==> config.mk <==
export PLATFORM = ihp-sg13g2
export DESIGN_NAME = time_entry_loader
export DESIGN_NICKNAME = d
export VERILOG_FILES = /design/src/rtl/time_entry_loader_pkg.sv /design/src/rtl/time_entry_loader_key_edge_detect.sv /design/src/rtl/time_entry_loader.sv
export SDC_FILE = /design/constraint.sdc
export NUM_CORES = 1
export LEC_CHECK = 0
export BUFFER_PORTS_ARGS = -buffer_cell sg13g2_buf_4
export CORE_AREA = 17 17 83 86
export CTS_CLUSTER_DIAMETER = 80
export DETAILED_ROUTE_END_ITERATION = 16
export DIE_AREA = 0 0 100 103
export PLACE_DENSITY = 0.67
export SETUP_SLACK_MARGIN = 0.5
export SYNTH_ARGS = -nofsm -noshare
export SYNTH_HDL_FRONTEND = slang
export SYNTH_SLANG_ARGS = --single-unit
==> constraint.sdc <==
create_clock -name clock -period 3.05 [get_ports clock]
set_input_delay 0.1525 -clock clock [delete_from_list [all_inputs] [get_ports clock]]
set_output_delay 0.1525 -clock clock [all_outputs]
set_load 0.02 [all_outputs]
==> src/rtl/time_entry_loader_pkg.sv <==
// Shared types and constants for the oven-timer keypad entry front end.
// Latency: n/a (declarations only).
// Backpressure: n/a (declarations only).
package time_entry_loader_pkg;

  // Width of one BCD digit.
  localparam int BCD_W = 4;

  // Default sizing of the entry register and the seconds-tens limit.
  localparam int               MAX_DIGITS_DEF   = 3;
  localparam logic [BCD_W-1:0] MAX_SEC_TENS_DEF = 4'd5;

  // Default key codes for the two command keys; 0-9 are digit keys.
  localparam logic [3:0] KEY_CLEAR_DEF = 4'hA;
  localparam logic [3:0] KEY_START_DEF = 4'hB;

  // Controller states.
  typedef enum logic [1:0] {
    ST_IDLE  = 2'd0,
    ST_ENTRY = 2'd1,
    ST_LOAD  = 2'd2,
    ST_RUN   = 2'd3
  } state_t;

  // M:SS entry register, most significant digit first.
  typedef struct packed {
    logic [BCD_W-1:0] min_ones;
    logic [BCD_W-1:0] sec_tens;
    logic [BCD_W-1:0] sec_ones;
  } entry_t;

  // True for the ten digit keys.
  function automatic logic is_digit_code(input logic [3:0] code);
    return (code <= 4'd9);
  endfunction

endpackage

==> src/rtl/time_entry_loader_key_edge_detect.sv <==
// Turns the held key_valid level into a single key_event pulse with its code.
// Latency: key_event is combinational in the cycle key_valid first reads high.
// Backpressure: none; a held key yields exactly one event until released.
module key_edge_detect
  import time_entry_loader_pkg::*;
(
  input  logic       clock,
  input  logic       clrn,
  input  logic       key_valid,
  input  logic [3:0] key_code,
  output logic       key_event,
  output logic [3:0] key_dat
);

  logic key_valid_q;

  // Remember last cycle's key level so a rising edge can be spotted.
  always_ff @(posedge clock or negedge clrn) begin
    if (!clrn) begin
      key_valid_q <= 1'b0;
    end else begin
      key_valid_q <= key_valid;
    end
  end

  // Event fires only on the 0->1 transition; the code is taken in that same cycle.
  always_comb begin
    key_event = key_valid & ~key_valid_q;
    key_dat   = key_code;
  end

endmodule

==> src/rtl/time_entry_loader.sv <==
// Keypad front end: shifts BCD digits into M:SS, loads the countdown chain, runs it.
// Latency: every output is registered; a key takes effect on the edge that first sees it.
// Backpressure: none; keys that do not apply in the current state are dropped.
module time_entry_loader
  import time_entry_loader_pkg::*;
#(
  parameter int               MAX_DIGITS   = MAX_DIGITS_DEF,
  parameter logic [BCD_W-1:0] MAX_SEC_TENS = MAX_SEC_TENS_DEF,
  parameter logic [3:0]       KEY_CLEAR    = KEY_CLEAR_DEF,
  parameter logic [3:0]       KEY_START    = KEY_START_DEF
) (
  input  logic             clock,
  input  logic             clrn,
  input  logic             key_valid,
  input  logic [3:0]       key_code,
  input  logic             zero,
  output logic [BCD_W-1:0] sec_ones,
  output logic [BCD_W-1:0] sec_tens,
  output logic [BCD_W-1:0] min_ones,
  output logic             loadn,
  output logic             en,
  output logic             err,
  output logic [1:0]       digit_cnt
);

  localparam logic [1:0] MAX_CNT = 2'(MAX_DIGITS);

  // Key event from the edge detector.
  logic       key_event;
  logic [3:0] key_dat;

  key_edge_detect u_key_edge (
    .clock     (clock),
    .clrn      (clrn),
    .key_valid (key_valid),
    .key_code  (key_code),
    .key_event (key_event),
    .key_dat   (key_dat)
  );

  // Decoded key classes, each qualified by the event pulse.
  logic ev_digit;
  logic ev_clear;
  logic ev_start;

  // Sort the event into digit / CLEAR / START; anything else matches none.
  always_comb begin
    ev_digit = key_event & is_digit_code(key_dat);
    ev_clear = key_event & (key_dat == KEY_CLEAR);
    ev_start = key_event & (key_dat == KEY_START);
  end

  // State, entry and output registers.
  state_t     state_q,     state_d;
  entry_t     entry_q,     entry_d;
  logic [1:0] cnt_q,       cnt_d;
  logic       loadn_q,     loadn_d;
  logic       en_q,        en_d;
  logic       err_q,       err_d;
  // High only in the first RUN cycle, while the chain is still settling from the load.
  logic       run_first_q, run_first_d;

  // START is accepted only for a legal, non-empty time.
  logic start_ok;

  // Judge the current entry: seconds-tens in range and not 0:00.
  always_comb begin
    start_ok = (entry_q.sec_tens <= MAX_SEC_TENS) && (entry_q != '0);
  end

  // Next-state, entry update and registered-output decode.
  always_comb begin
    state_d     = state_q;
    entry_d     = entry_q;
    cnt_d       = cnt_q;
    err_d       = 1'b0;
    run_first_d = 1'b0;

    unique case (state_q)
      ST_IDLE: begin
        // First digit starts a fresh entry; command keys do nothing here.
        if (ev_digit) begin
          entry_d          = '0;
          entry_d.sec_ones = key_dat;
          cnt_d            = 2'd1;
          state_d          = ST_ENTRY;
        end
      end

      ST_ENTRY: begin
        if (ev_digit) begin
          // Shift left while room remains; a digit past the limit is dropped.
          if (cnt_q < MAX_CNT) begin
            entry_d.min_ones = entry_q.sec_tens;
            entry_d.sec_tens = entry_q.sec_ones;
            entry_d.sec_ones = key_dat;
            cnt_d            = cnt_q + 2'd1;
          end
        end else if (ev_clear) begin
          entry_d = '0;
          cnt_d   = 2'd0;
          state_d = ST_IDLE;
        end else if (ev_start) begin
          if (start_ok) begin
            state_d = ST_LOAD;
          end else begin
            // Illegal time: flag it for one cycle and throw the entry away.
            err_d   = 1'b1;
            entry_d = '0;
            cnt_d   = 2'd0;
            state_d = ST_IDLE;
          end
        end
      end

      ST_LOAD: begin
        // Single-cycle load strobe; the chain captures the digits on this edge.
        state_d     = ST_RUN;
        run_first_d = 1'b1;
      end

      ST_RUN: begin
        // CLEAR wins over zero; zero is not trusted in the first RUN cycle.
        if (ev_clear) begin
          entry_d = '0;
          cnt_d   = 2'd0;
          state_d = ST_IDLE;
        end else if (zero && !run_first_q) begin
          entry_d = '0;
          cnt_d   = 2'd0;
          state_d = ST_IDLE;
        end
      end

      default: begin
        entry_d = '0;
        cnt_d   = 2'd0;
        state_d = ST_IDLE;
      end
    endcase

    // Strobes follow the state being entered, so they line up with it exactly.
    loadn_d = (state_d != ST_LOAD);
    en_d    = (state_d == ST_RUN);
  end

  // Register everything; reset forces the chain idle (loadn high, en low) at once.
  always_ff @(posedge clock or negedge clrn) begin
    if (!clrn) begin
      state_q     <= ST_IDLE;
      entry_q     <= '0;
      cnt_q       <= 2'd0;
      loadn_q     <= 1'b1;
      en_q        <= 1'b0;
      err_q       <= 1'b0;
      run_first_q <= 1'b0;
    end else begin
      state_q     <= state_d;
      entry_q     <= entry_d;
      cnt_q       <= cnt_d;
      loadn_q     <= loadn_d;
      en_q        <= en_d;
      err_q       <= err_d;
      run_first_q <= run_first_d;
    end
  end

  // Drive the chain and status outputs straight from registers.
  always_comb begin
    min_ones  = entry_q.min_ones;
    sec_tens  = entry_q.sec_tens;
    sec_ones  = entry_q.sec_ones;
    digit_cnt = cnt_q;
    loadn     = loadn_q;
    en        = en_q;
    err       = err_q;
  end

endmodule

==> Word level (Yosys, flattened, before mapping) <==
Index checks and enable logic that the tools add are counted.
{ "totals": {"ff_bits": 21, "out_inout_bits": 17, "wordCells": 70} }
{ "classes": {"addsub": 1, "order_cmp": 3, "n_eq_ne": 12, "muxes": 32, "bitwise_logic": 5, "reduce_logical": 7} }
{ "ops": {"columns": ["operator", "count"], "rows": [
  ["12-bit 2-to-1 mux", 8],
  ["12-bit one-hot mux with 3 select lines", 1],
  ["2-bit 2-to-1 mux", 15],
  ["12-bit nonzero test", 1],
  ["4-bit equality test (second input constant)", 2],
  ["4-bit inequality test (second input constant)", 2],
  ["2-bit one-hot mux with 4 select lines", 1],
  ["2-bit equality test (second input constant)", 3],
  ["1-bit 2-to-1 mux", 6],
  ["3-bit inequality test (second input constant)", 2],
  ["2-bit one-hot mux with 3 select lines", 1],
  ["6-bit AND reduction", 1],
  ["1-bit bitwise AND", 4],
  ["4-bit by 3-bit less-or-equal comparator with 1-bit output (second input constant)", 1],
  ["4-bit less-or-equal comparator (second input constant)", 1],
  ["2-bit inequality test (second input constant)", 2],
  ["3-bit nonzero test", 1],
  ["2-bit by 1-bit adder with 2-bit output (second input constant)", 1],
  ["2-bit by 1-bit equality test with 1-bit output (second input constant)", 1],
  ["1-bit logical AND", 2],
  ["2-bit logical NOT", 1],
  ["2-bit < comparator (second input constant)", 1],
  ["1-bit logical NOT", 1],
  ["1-bit inverter", 1]
]} }

==> Longest topological paths before layout <==
Gate-level depths: netlist (run 1).
{ "depth": {"ltp_word": 8, "mapped_depth": 8} }

==> By module <==
From an unflattened synthesis (run 1), not the netlist that was laid out.
{ "unflattened": {"cells_unflattened": 108, "area_unflattened_um2": 1926.9} }
{ "by_module_without_submodules": {"columns": ["module", "instances", "cells_each", "area_each_um2"], "rows": [
  ["time_entry_loader", 1, 102, 1836.2],
  ["key_edge_detect", 1, 6, 90.7]
]} }

==> Least setup slack after synthesis (run 1) <==
No wires, ideal clock.
{ "synth_path": {"kind": "register to register", "startpoint": "register state_q[0]", "endpoint": "register entry_q (netlist bit sec_tens[1])", "setup_ns": 0.122, "t_arrival_ns": 1.145, "required_ns": 2.928, "slack_ns": 1.782, "stages_incl_launch_ff": 9, "path_cell_list": "dfrbpq_1 buf_8 inv_4 or4_1 nand3_1 inv_2 nor4_2 buf_8 mux2_1"} }
{ "synth_via": {"elab_chain_cells": 3} }
{ "synth_lines": {"columns": ["item", "line_no", "text"], "rows": [
  ["from (decl)", "time_entry_loader.sv:54", "state_t state_q, state_d;"],
  ["from (signal assigned)", "time_entry_loader.sv:158", "state_q <= state_d;"],
  ["2-bit by 1-bit equality test with 1-bit output, or another cell as far along", "time_entry_loader.sv:79", "unique case (state_q)"],
  ["4-bit inequality test (no line), or another cell as far along", null, null],
  ["6-bit AND reduction (no line)", null, null],
  ["to (signal assigned)", "time_entry_loader.sv:159", "entry_q <= entry_d;"],
  ["to (decl)", "time_entry_loader.sv:55", "entry_t entry_q, entry_d;"]
]} }
Parallel ways exist; a longest one is shown, timed or not.
A chain may end at the register's enable or synchronous reset.

==> Worst setup path after layout (run 1) <==
{ "layout_path": {"startpoint": "input key_valid", "endpoint": "register entry_q (netlist bit sec_tens[1])"} }
{ "layout_via": {"elab_chain_cells": 5} }
{ "layout_lines": {"columns": ["item", "line_no", "text"], "rows": [
  ["from (decl)", "time_entry_loader.sv:14", "input logic key_valid,"],
  ["1-bit bitwise AND (*)", "time_entry_loader_key_edge_detect.sv:28", "key_event = key_valid & ~key_valid_q;"],
  ["1-bit bitwise AND", "time_entry_loader.sv:49", "ev_clear = key_event & (key_dat == KEY_CLEAR);"],
  ["12-bit 2-to-1 mux", "time_entry_loader.sv:99", "end else if (ev_clear) begin"],
  ["12-bit 2-to-1 mux", "time_entry_loader.sv:91", "if (ev_digit) begin"],
  ["12-bit one-hot mux with 3 select lines", "time_entry_loader.sv:79", null]
]} }
Mark *: on every way between the ends. The rest lies on a longest branch, timed or not.

==> impl_metrics.py, run 1 <==
metrics = {
    "synth": {
        "ys_seq_elements": 21,
        "synthDistinctLibCells": 23,
        "yosysWarningCount": 1,
        "yosysTopAreaCell": "dfrbpq_1",
        "syn_area_per_cell_um2": 20.2,
        "synth_common_cells": "dfrbpq_1, and2_1, mux2_1",
        "syn-num-nets": 100,
        "syn-instance-count": 92,
        "synthTopCellsByArea": "dfrbpq_1, mux2_1, and2_1",
        "yosysMostFrequentCell": "dfrbpq_1",
        "netlist_area_um2": 1850,
        "netlist.area_leader.share_pct": 55.5,
        "ys.flop_type": "dfrbpq_1",
        "seq_area_frac_synth_pct": 55.5,
    },
    "placed_design": {
        "place_hpwl_mm": 2.35,
        "place.port_buffers": 24,
        "gp_congestion": 0.491,
    },
    "die": {
        "placeableCoreArea_um2": 4190,
        "tap_cells": 0,
        "rows": 17,
        "ios": 25,
        "fp.dieW_um": 100,
        "fp.dieH_um": 103,
        "dieArea_um2": 10300,
        "start_util_pct": 44.2,
    },
    "setup_path": {
        "cp_max_fo": 8,
        "critical_path_arrival_ns": 1.80,
        "rr_worst_depth": 8,
        "end_kind": "register",
        "cp-start-kind": "input port",
        "path_class": "in2reg",
        "worst_ep_required_time_ns": 3.13,
    },
    "drt": {
        "dr_wl_metal3_mm": 1.38,
        "dr.pass1.iters": 4,
        "metal2Wirelength_mm": 1.57,
        "drt-total-wl_mm": 3.02,
        "drc": 0,
        "drtAntennaViolNets": 0,
        "avgViaCountPerCell": 5.82,
        "routedWlPerCell_um": 23.8,
        "drt_iter0_drc": 30,
        "route.metal4.wl_um": 67,
        "vias": 739,
    },
    "power_and_ir_drop": {
        "power_frac_seq_pct": 61.9,
        "p_comb_share_pct": 25.7,
        "p_int_uw": 577,
        "power_uw": 755,
        "p_clk_share_pct": 12.5,
        "power.leakage_uw": 0.134,
        "p_switching_uw": 178,
        "power.share.switching_pct": 23.5,
        "ir_drop_mv": 2.13,
        "powerDensity_nw_per_um2": 334,
    },
    "min_path": {
        "min_path_type": "in2async",
    },
    "clock_tree": {
        "cts_setup_buffers": 0,
        "clock_sinks": 21,
        "tritoncts": "done",
        "postCtsHoldBufs": 0,
        "clk-insertion-delay-late_ns": 0.20,
        "clk_pin_slew_worst_paths_ns": 0.07,
        "numCtsBuffers": 5,
        "clk_path_buf_depth": 2,
        "cts_root_buffer": "buf_2",
        "cts_resized": 0,
        "cts.htree.levels": 2,
    },
    "layout": {
        "diodes": 0,
        "area_delta_synth_final_pct": 21.9,
        "fin_util_pct": 53.9,
        "drive_gt1_share_pct": 27.6,
        "final_nets": 134,
    },
    "sta": {
        "slew_violations": 0,
        "post-route-period-util_pct": 56.2,
        "finalCriticalPeriod_ns": 1.71,
        "maxSlewHeadroom_pct": 86.0,
        "finalClockSkew_ns": 0.00920,
        "rsz0062_at_grt": "no",
        "finalSetupTns_ns": 0,
        "worstMarginPinSlew_ns": 0.352,
        "drv_fanout": 0,
        "setup_viol": 0,
        "hold_violations": 0,
        "max_freq_ghz": 0.583,
    },
    "global_route": {
        "grt_max_degree": 9,
        "grt-ovfl-total": 0,
        "antenna_found_initial": 0,
        "grt_pass1_vias": 797,
        "grt.total_usage_pct": 4.65,
        "grt_first_pass_wirelength_mm": 4.94,
    },
    "run_status": {
        "outcome": "completed",
    },
    "run": {
        "maxCapViolations": 0,
    },
}
==> placed cells by master, fill, tap and decap left out <==
cell type | netlist | layout
or2_1 | 1 | 1
a21oi_1 | 4 | 4
nand2_1 | 2 | 2
dlygate4sd3_1 | 0 | 1
nor4_1 | 3 | 3
inv_4 | 1 | 1
nand2b_1 | 4 | 4
and2_1 | 14 | 14
or4_1 | 1 | 1
inv_1 | 1 | 4
mux2_2 | 3 | 3
buf_2 | 1 | 5
nand3_1 | 2 | 2
nor3_1 | 3 | 3
o21ai_1 | 4 | 4
buf_4 | 0 | 24
dfrbpq_1 | 21 | 21
nor2_1 | 3 | 3
inv_2 | 1 | 1
buf_1 | 0 | 5
nor4_2 | 1 | 1
and3_1 | 3 | 3
mux2_1 | 10 | 10
nor2b_1 | 5 | 5
nand3b_1 | 2 | 2
==> area by class of cell <==
type	count	area [um2]
clock buffer	5	45.4
fill	238	1930
timing repair buffer	30	401
inverter	3	23.6
sequential	21	1030
clock inverter	3	16.3
multi-input combinational	65	746
==> sequential cells by signal, summed over array words and instances (netlist names) <==
name	count
sec_ones	4
state_q	2
u_key_edge.key_valid_q	1
digit_cnt	2
err	1
min_ones	4
sec_tens	4
en	1
loadn	1
run_first_q	1
==> worst max-delay path, cell delays in order <==
cell	delay, ns
dlygate4sd3_1	0.35
buf_4	0.09
nand2b_1	0.07
or4_1	0.19
nand3_1	0.08
inv_2	0.05
nor4_2	0.33
buf_1	0.28
mux2_1	0.21
==> power groups by stage <==
stage / clock [uW] / sequential [uW] / combinational [uW]
after detailed placement: 0 / 475 / 195
after global placement: 0 / 473 / 194
final: 94.1 / 467 / 194
after CTS: 99.6 / 468 / 196
after global routing: 110 / 475 / 212
after floorplan: 0 / 484 / 120
==> logic make-up after synthesis <==
family	Yosys count	share of synthesized area (%)
flops	21	55.5
compound gates	8	3.91
simple gates	44	23.3
buf+inv	6	4.31
mux	13	13.0
==> metal layers <==
layer	up-vias	share of wire, %	global-route usage, %
Metal1	404	-	-
Metal2	320	52	11.0
Metal3	15	46	7.86
Metal4	0	2.2	0
Metal5	-	0	0
==> worst paths after layout <==
check / slack (ns) / start / endpoint
worst min register to register: 0.31 / digit_cnt[1] / digit_cnt[1]
max in group asynchronous: 2.61 / clrn / sec_ones[3]
worst max register to register: 1.35 / state_q[0] / sec_tens[1]
worst max-delay path: 1.34 / key_valid / sec_tens[1]
min in group clock: 0.19 / key_code[0] / err
worst min-delay path: 0.15 / clrn / state_q[0]
==> per-stage QoR <==
| stage | instance area (um2) | cells | hold WS [ns] | setup slack [ns] |
|---|---|---|---|---|
| 2_1_floorplan | 1850 | 92 | 0.185 | 1.78 |
| 3_3_place_gp | 2180 | 118 | 0.253 | 1.41 |
| 3_5_place_dp | 2180 | 118 | 0.253 | 1.35 |
| 4_1_cts | 2240 | 126 | 0.0195 | 1.35 |
| 5_1_grt | 2260 | 127 | 0.118 | 1.23 |
| 6_report | 2260 | 127 | 0.149 | 1.34 |
No activity file was read; power rests on OpenSTA's default activity.
==> inputs of run 2 (changes only) <==
- clock period: 3.05 -> 1.8 ns (I/O delays scaled with it)
==> impl_metrics.py, run 2 (same netlist as run 1, synthesis figures left out) <==
metrics = {
    "layout": {
        "area_delta_synth_final_pct": 31.4,
        "layout_common_cells": "buf_4, dfrbpq_1, buf_1",
        "multiInputGateArea_um2": 766,
        "drive_gt1_share_pct": 31.9,
        "fillers": 225,
        "diodes": 0,
        "finalNonFillerCells": 144,
        "final_common_cell": "buf_4",
        "final_nets": 151,
        "layout.area.seq_um2": 1030,
    },
    "min_path": {
        "min_path_type": "in2async",
    },
    "placed_design": {
        "dp.cells": 118,
        "place.port_buffers": 24,
        "gp_congestion": 0.490,
        "place_hpwl_mm": 2.41,
    },
    "global_route": {
        "grt_first_pass_wirelength_mm": 5.13,
        "grt_pass1_vias": 783,
        "antenna_found_initial": 0,
        "grt_max_degree": 9,
        "grt.total_usage_pct": 4.74,
        "grt-ovfl-total": 0,
    },
    "drt": {
        "drt_iter0_drc": 39,
        "drc": 0,
        "dr_wl_metal3_mm": 1.42,
        "drtAntennaViolNets": 0,
        "drt-total-wl_mm": 3.45,
        "vias": 836,
        "avgViaCountPerCell": 5.81,
        "dr.pass1.iters": 4,
        "routedWlPerCell_um": 24.0,
        "metal2Wirelength_mm": 1.90,
        "route.metal4.wl_um": 126,
    },
    "die": {
        "ios": 25,
        "dieArea_um2": 10300,
        "fp.dieW_um": 100,
        "rows": 17,
        "tap_cells": 0,
        "start_util_pct": 44.2,
        "fp.dieH_um": 103,
        "placeableCoreArea_um2": 4190,
    },
    "sta": {
        "maxSlewHeadroom_pct": 91.1,
        "rsz0062_at_grt": "yes",
        "post-route-period-util_pct": 73.9,
        "hold_violations": 0,
        "drv_fanout": 0,
        "slew_violations": 0,
        "setup_viol": 0,
        "finalClockSkew_ns": 0.0134,
        "finalSetupTns_ns": 0,
        "finalCriticalPeriod_ns": 1.33,
        "max_freq_ghz": 0.752,
        "worstMarginPinSlew_ns": 0.224,
    },
    "power_and_ir_drop": {
        "power.leakage_uw": 0.126,
        "p_clk_share_pct": 12.2,
        "p_comb_share_pct": 28.1,
        "p_switching_uw": 323,
        "p_int_uw": 1020,
        "power_uw": 1340,
        "ir_drop_mv": 3.04,
        "power.share.switching_pct": 24.1,
        "power_frac_seq_pct": 59.7,
        "powerDensity_nw_per_um2": 550,
    },
    "setup_path": {
        "worst_ep_required_time_ns": 1.89,
        "cpMaxStageDelayCell": "dfrbpq_1",
        "crit_chain": "nor4_1, and3_1, nor3_1, nor4_2, buf_2, buf_8, mux2_2",
        "end_kind": "register",
        "critPathMaxStageDelay_ns": 0.22,
        "path_class": "reg2reg",
        "cp_max_fo": 8,
        "critical_path_arrival_ns": 1.42,
        "reg2reg_slack_ns": 0.47,
        "cp-start-kind": "register",
    },
    "clock_tree": {
        "numCtsBuffers": 5,
        "clk_pin_slew_worst_paths_ns": 0.07,
        "cts.htree.levels": 2,
        "clk-insertion-delay-late_ns": 0.20,
        "clk_path_buf_depth": 2,
        "cts_root_buffer": "buf_2",
        "clock_sinks": 21,
        "tritoncts": "done",
    },
    "run": {
        "maxCapViolations": 0,
    },
    "run_status": {
        "outcome": "completed",
    },
}
## run 2: cell count changes in the layout (fill, tap and decap cells not counted), sizes merged
cell  delta
buf     +17
## run 2: layout make-up
class,instances,area share [%]
clock buffers,5,1.86
clock inverters,3,0.670
inverters,3,0.968
multi-input cells,65,31.4
flip-flops and latches,21,42.4
repair buffers,47,22.6
## run 2: final timing paths
check | startpoint | end | cells after the start
worst max-delay path | sec_ones[0] | sec_ones[0] | 7
worst min-delay path | clrn | state_q[0] | 1
worst max register to register | sec_ones[0] | sec_ones[0] | 7
worst min register to register | digit_cnt[1] | digit_cnt[1] | 2
max in group asynchronous | clrn | sec_tens[2] | 2
min in group clock | key_code[0] | err | 4
## run 2: worst max-delay path: cells and delay by family, from the launching register on
family        cells  cell delay [ns]
flops             1             0.22
simple gates      4             0.61
buf+inv           2             0.22
mux               1             0.17
## run 2: stage by stage
stage	cell area, um2	hold slack, ns	utilization, %	setup slack (ns)
floorplan	1850	0.122	-	0.532
global placement	2180	0.188	52.0	0.255
detailed placement	2180	0.189	52.0	0.201
CTS	2280	0.0806	54.4	0.500
global route	2440	0.0635	58.1	0.397
finish	2440	0.0857	58.1	0.470
## run 2: power groups by stage
stage / clock (uW) / sequential [uW] / combinational [uW]
2_1_floorplan: 0 / 820 / 203
3_5_place_dp: 0 / 805 / 331
5_1_grt: 188 / 808 / 409
4_1_cts: 168 / 795 / 343
6_report: 163 / 800 / 376
3_3_place_gp: 0 / 802 / 328
## run 2: metal layers
metal / GRT usage [%] / vias up / part of all wire, %
Metal3: 7.12 / 22 / 41
Metal2: 12.3 / 379 / 55
Metal1: - / 435 / -
Metal4: 0 / 0 / 3.7
Metal5: 0 / - / 0
## run 2: timing repair
action	4_1_cts	5_1_grt
cloned	0	0
hold buffers	1	0
hold endpoints to repair	1	0
resized for setup	5	8
setup endpoints to repair	13	13
setup buffers	1	16
pin swaps	1	1
==> inputs of run 3 (changes only) <==
- clock period: 1.8 -> 1.4 ns (I/O delays scaled with it)
==> impl_metrics.py, run 3 (same netlist as run 1, synthesis figures left out) <==
metrics = {
    "layout": {
        "area_delta_synth_final_pct": 37.2,
        "diodes": 0,
        "final_common_cell": "buf_4",
        "fillers": 226,
        "layout_common_cells": "buf_4, buf_1, and2_1",
        "fin_area_um2": 2540,
        "drive_gt1_share_pct": 41.6,
        "final_nets": 156,
    },
    "clock_tree": {
        "clk_pin_slew_worst_paths_ns": 0.08,
        "tritoncts": "done",
        "clock_sinks": 21,
        "cts.htree.levels": 2,
        "numCtsBuffers": 5,
        "cts_root_buffer": "buf_2",
        "clk-insertion-delay-late_ns": 0.21,
        "clk_path_buf_depth": 2,
    },
    "sta": {
        "hold_violations": 0,
        "max_freq_ghz": 0.809,
        "setup_viol": 0,
        "rsz0062_at_grt": "yes",
        "slew_violations": 0,
        "post-route-period-util_pct": 88.3,
        "maxSlewHeadroom_pct": 90.5,
        "finalClockSkew_ns": 0.0201,
        "finalCriticalPeriod_ns": 1.24,
        "finalSetupTns_ns": 0,
        "drv_fanout": 0,
        "worstMarginPinSlew_ns": 0.239,
    },
    "drt": {
        "metal2Wirelength_mm": 2.00,
        "route.metal4.wl_um": 191,
        "drc": 0,
        "drt_iter0_drc": 64,
        "dr.pass1.iters": 4,
        "avgViaCountPerCell": 5.70,
        "vias": 849,
        "routedWlPerCell_um": 24.6,
        "drtAntennaViolNets": 0,
        "dr_wl_metal3_mm": 1.48,
        "drt-total-wl_mm": 3.67,
    },
    "global_route": {
        "antenna_found_initial": 0,
        "grt.total_usage_pct": 5.11,
        "grt-ovfl-total": 0,
        "grt_pass1_vias": 867,
        "grt_first_pass_wirelength_mm": 5.46,
        "grt_max_degree": 9,
    },
    "setup_path": {
        "r2r-end": "min_ones[1]",
        "cp_max_fo": 5,
        "reg2reg_slack_ns": 0.16,
        "path_class": "reg2reg",
        "worst_ep_required_time_ns": 1.48,
        "cp-start-kind": "register",
        "critical_path_arrival_ns": 1.31,
        "end_kind": "register",
        "worstReg2RegStart": "state_q[0]",
        "rr_worst_depth": 6,
    },
    "power_and_ir_drop": {
        "power.share.switching_pct": 24.3,
        "p_comb_share_pct": 31.6,
        "ir_drop_mv": 6.56,
        "power.leakage_uw": 0.120,
        "p_clk_share_pct": 11.6,
        "powerDensity_nw_per_um2": 707,
        "power_frac_seq_pct": 56.9,
        "p_int_uw": 1360,
        "p_switching_uw": 436,
    },
    "placed_design": {
        "place.port_buffers": 24,
        "place_hpwl_mm": 2.53,
        "gp_congestion": 0.490,
        "placed_cell_area_um2": 2210,
    },
    "die": {
        "start_util_pct": 44.2,
        "fp.dieW_um": 100,
        "fp.dieH_um": 103,
        "ios": 25,
        "dieArea_um2": 10300,
        "tap_cells": 0,
        "placeableCoreArea_um2": 4190,
        "rows": 17,
    },
    "min_path": {
        "min_path_type": "in2async",
    },
    "run_status": {
        "outcome": "completed",
    },
    "run": {
        "maxCapViolations": 0,
    },
}
run 3: how the worst max path moves through the flow:
stage                                start     endpoint  depth (start not counted)
finish                          state_q[0]  min_ones[1]                          6
global route        u_key_edge.key_valid_q   state_q[1]                         11
CTS                 u_key_edge.key_valid_q  min_ones[1]                          7
detailed placement              state_q[0]  sec_tens[3]                          7
global placement                state_q[0]  sec_ones[2]                          7
floorplan                       state_q[0]  sec_tens[0]                          8
run 3: repair_timing:
action,CTS,global route
setup buffers,16,4
pin swaps,3,8
endpoints found under the hold margin,1,1
resized for setup,12,10
cloned,0,0
endpoints found under the setup margin,16,18
run 3: final cells by class:
class	count	area (um2)	share of cell area, %
Sequential cell	21	1040	41.0
Multi-Input combinational cell	65	806	31.7
Inverter	3	23.6	0.927
Clock buffer	5	45.4	1.78
Timing Repair Buffer	52	610	24.0
Clock inverter	3	16.3	0.642
run 3: power by group through the flow:
stage / sequential, uW / combinational (uW) / clock [uW]
6_report: 1020 / 568 / 208
5_1_grt: 1030 / 612 / 245
4_1_cts: 1030 / 493 / 213
3_5_place_dp: 1050 / 425 / 0
3_3_place_gp: 1040 / 421 / 0
2_1_floorplan: 1060 / 261 / 0
run 3: worst max-delay path: stages, from the launching register on:
cell and delay [ns]:
dfrbpq_2 0.23, nor2b_1 0.11, and3_2 0.13, and3_1 0.10
nor4_2 0.19, buf_2 0.16, mux2_2 0.19
run 3: stage by stage:
stage	total power, uW	cells	utilization [%]	hold slack, ns	worst slack [ns]
floorplan	1320	92	-	0.102	0.158
global placement	1460	120	52.6	0.169	0.134
detailed placement	1470	120	52.6	0.170	0.0942
CTS	1730	144	58.0	-0.0530	0.185
global route	1890	149	60.6	0.0383	0.0762
finish	1800	149	60.6	0.0636	0.164
run 3: layer usage:
metal	share of wire, %	track usage [%]	up-vias
Metal3	40	7.49	34
Metal2	54	13.5	371
Metal4	5.2	0	0
Metal5	0	0	-
Metal1	-	-	444
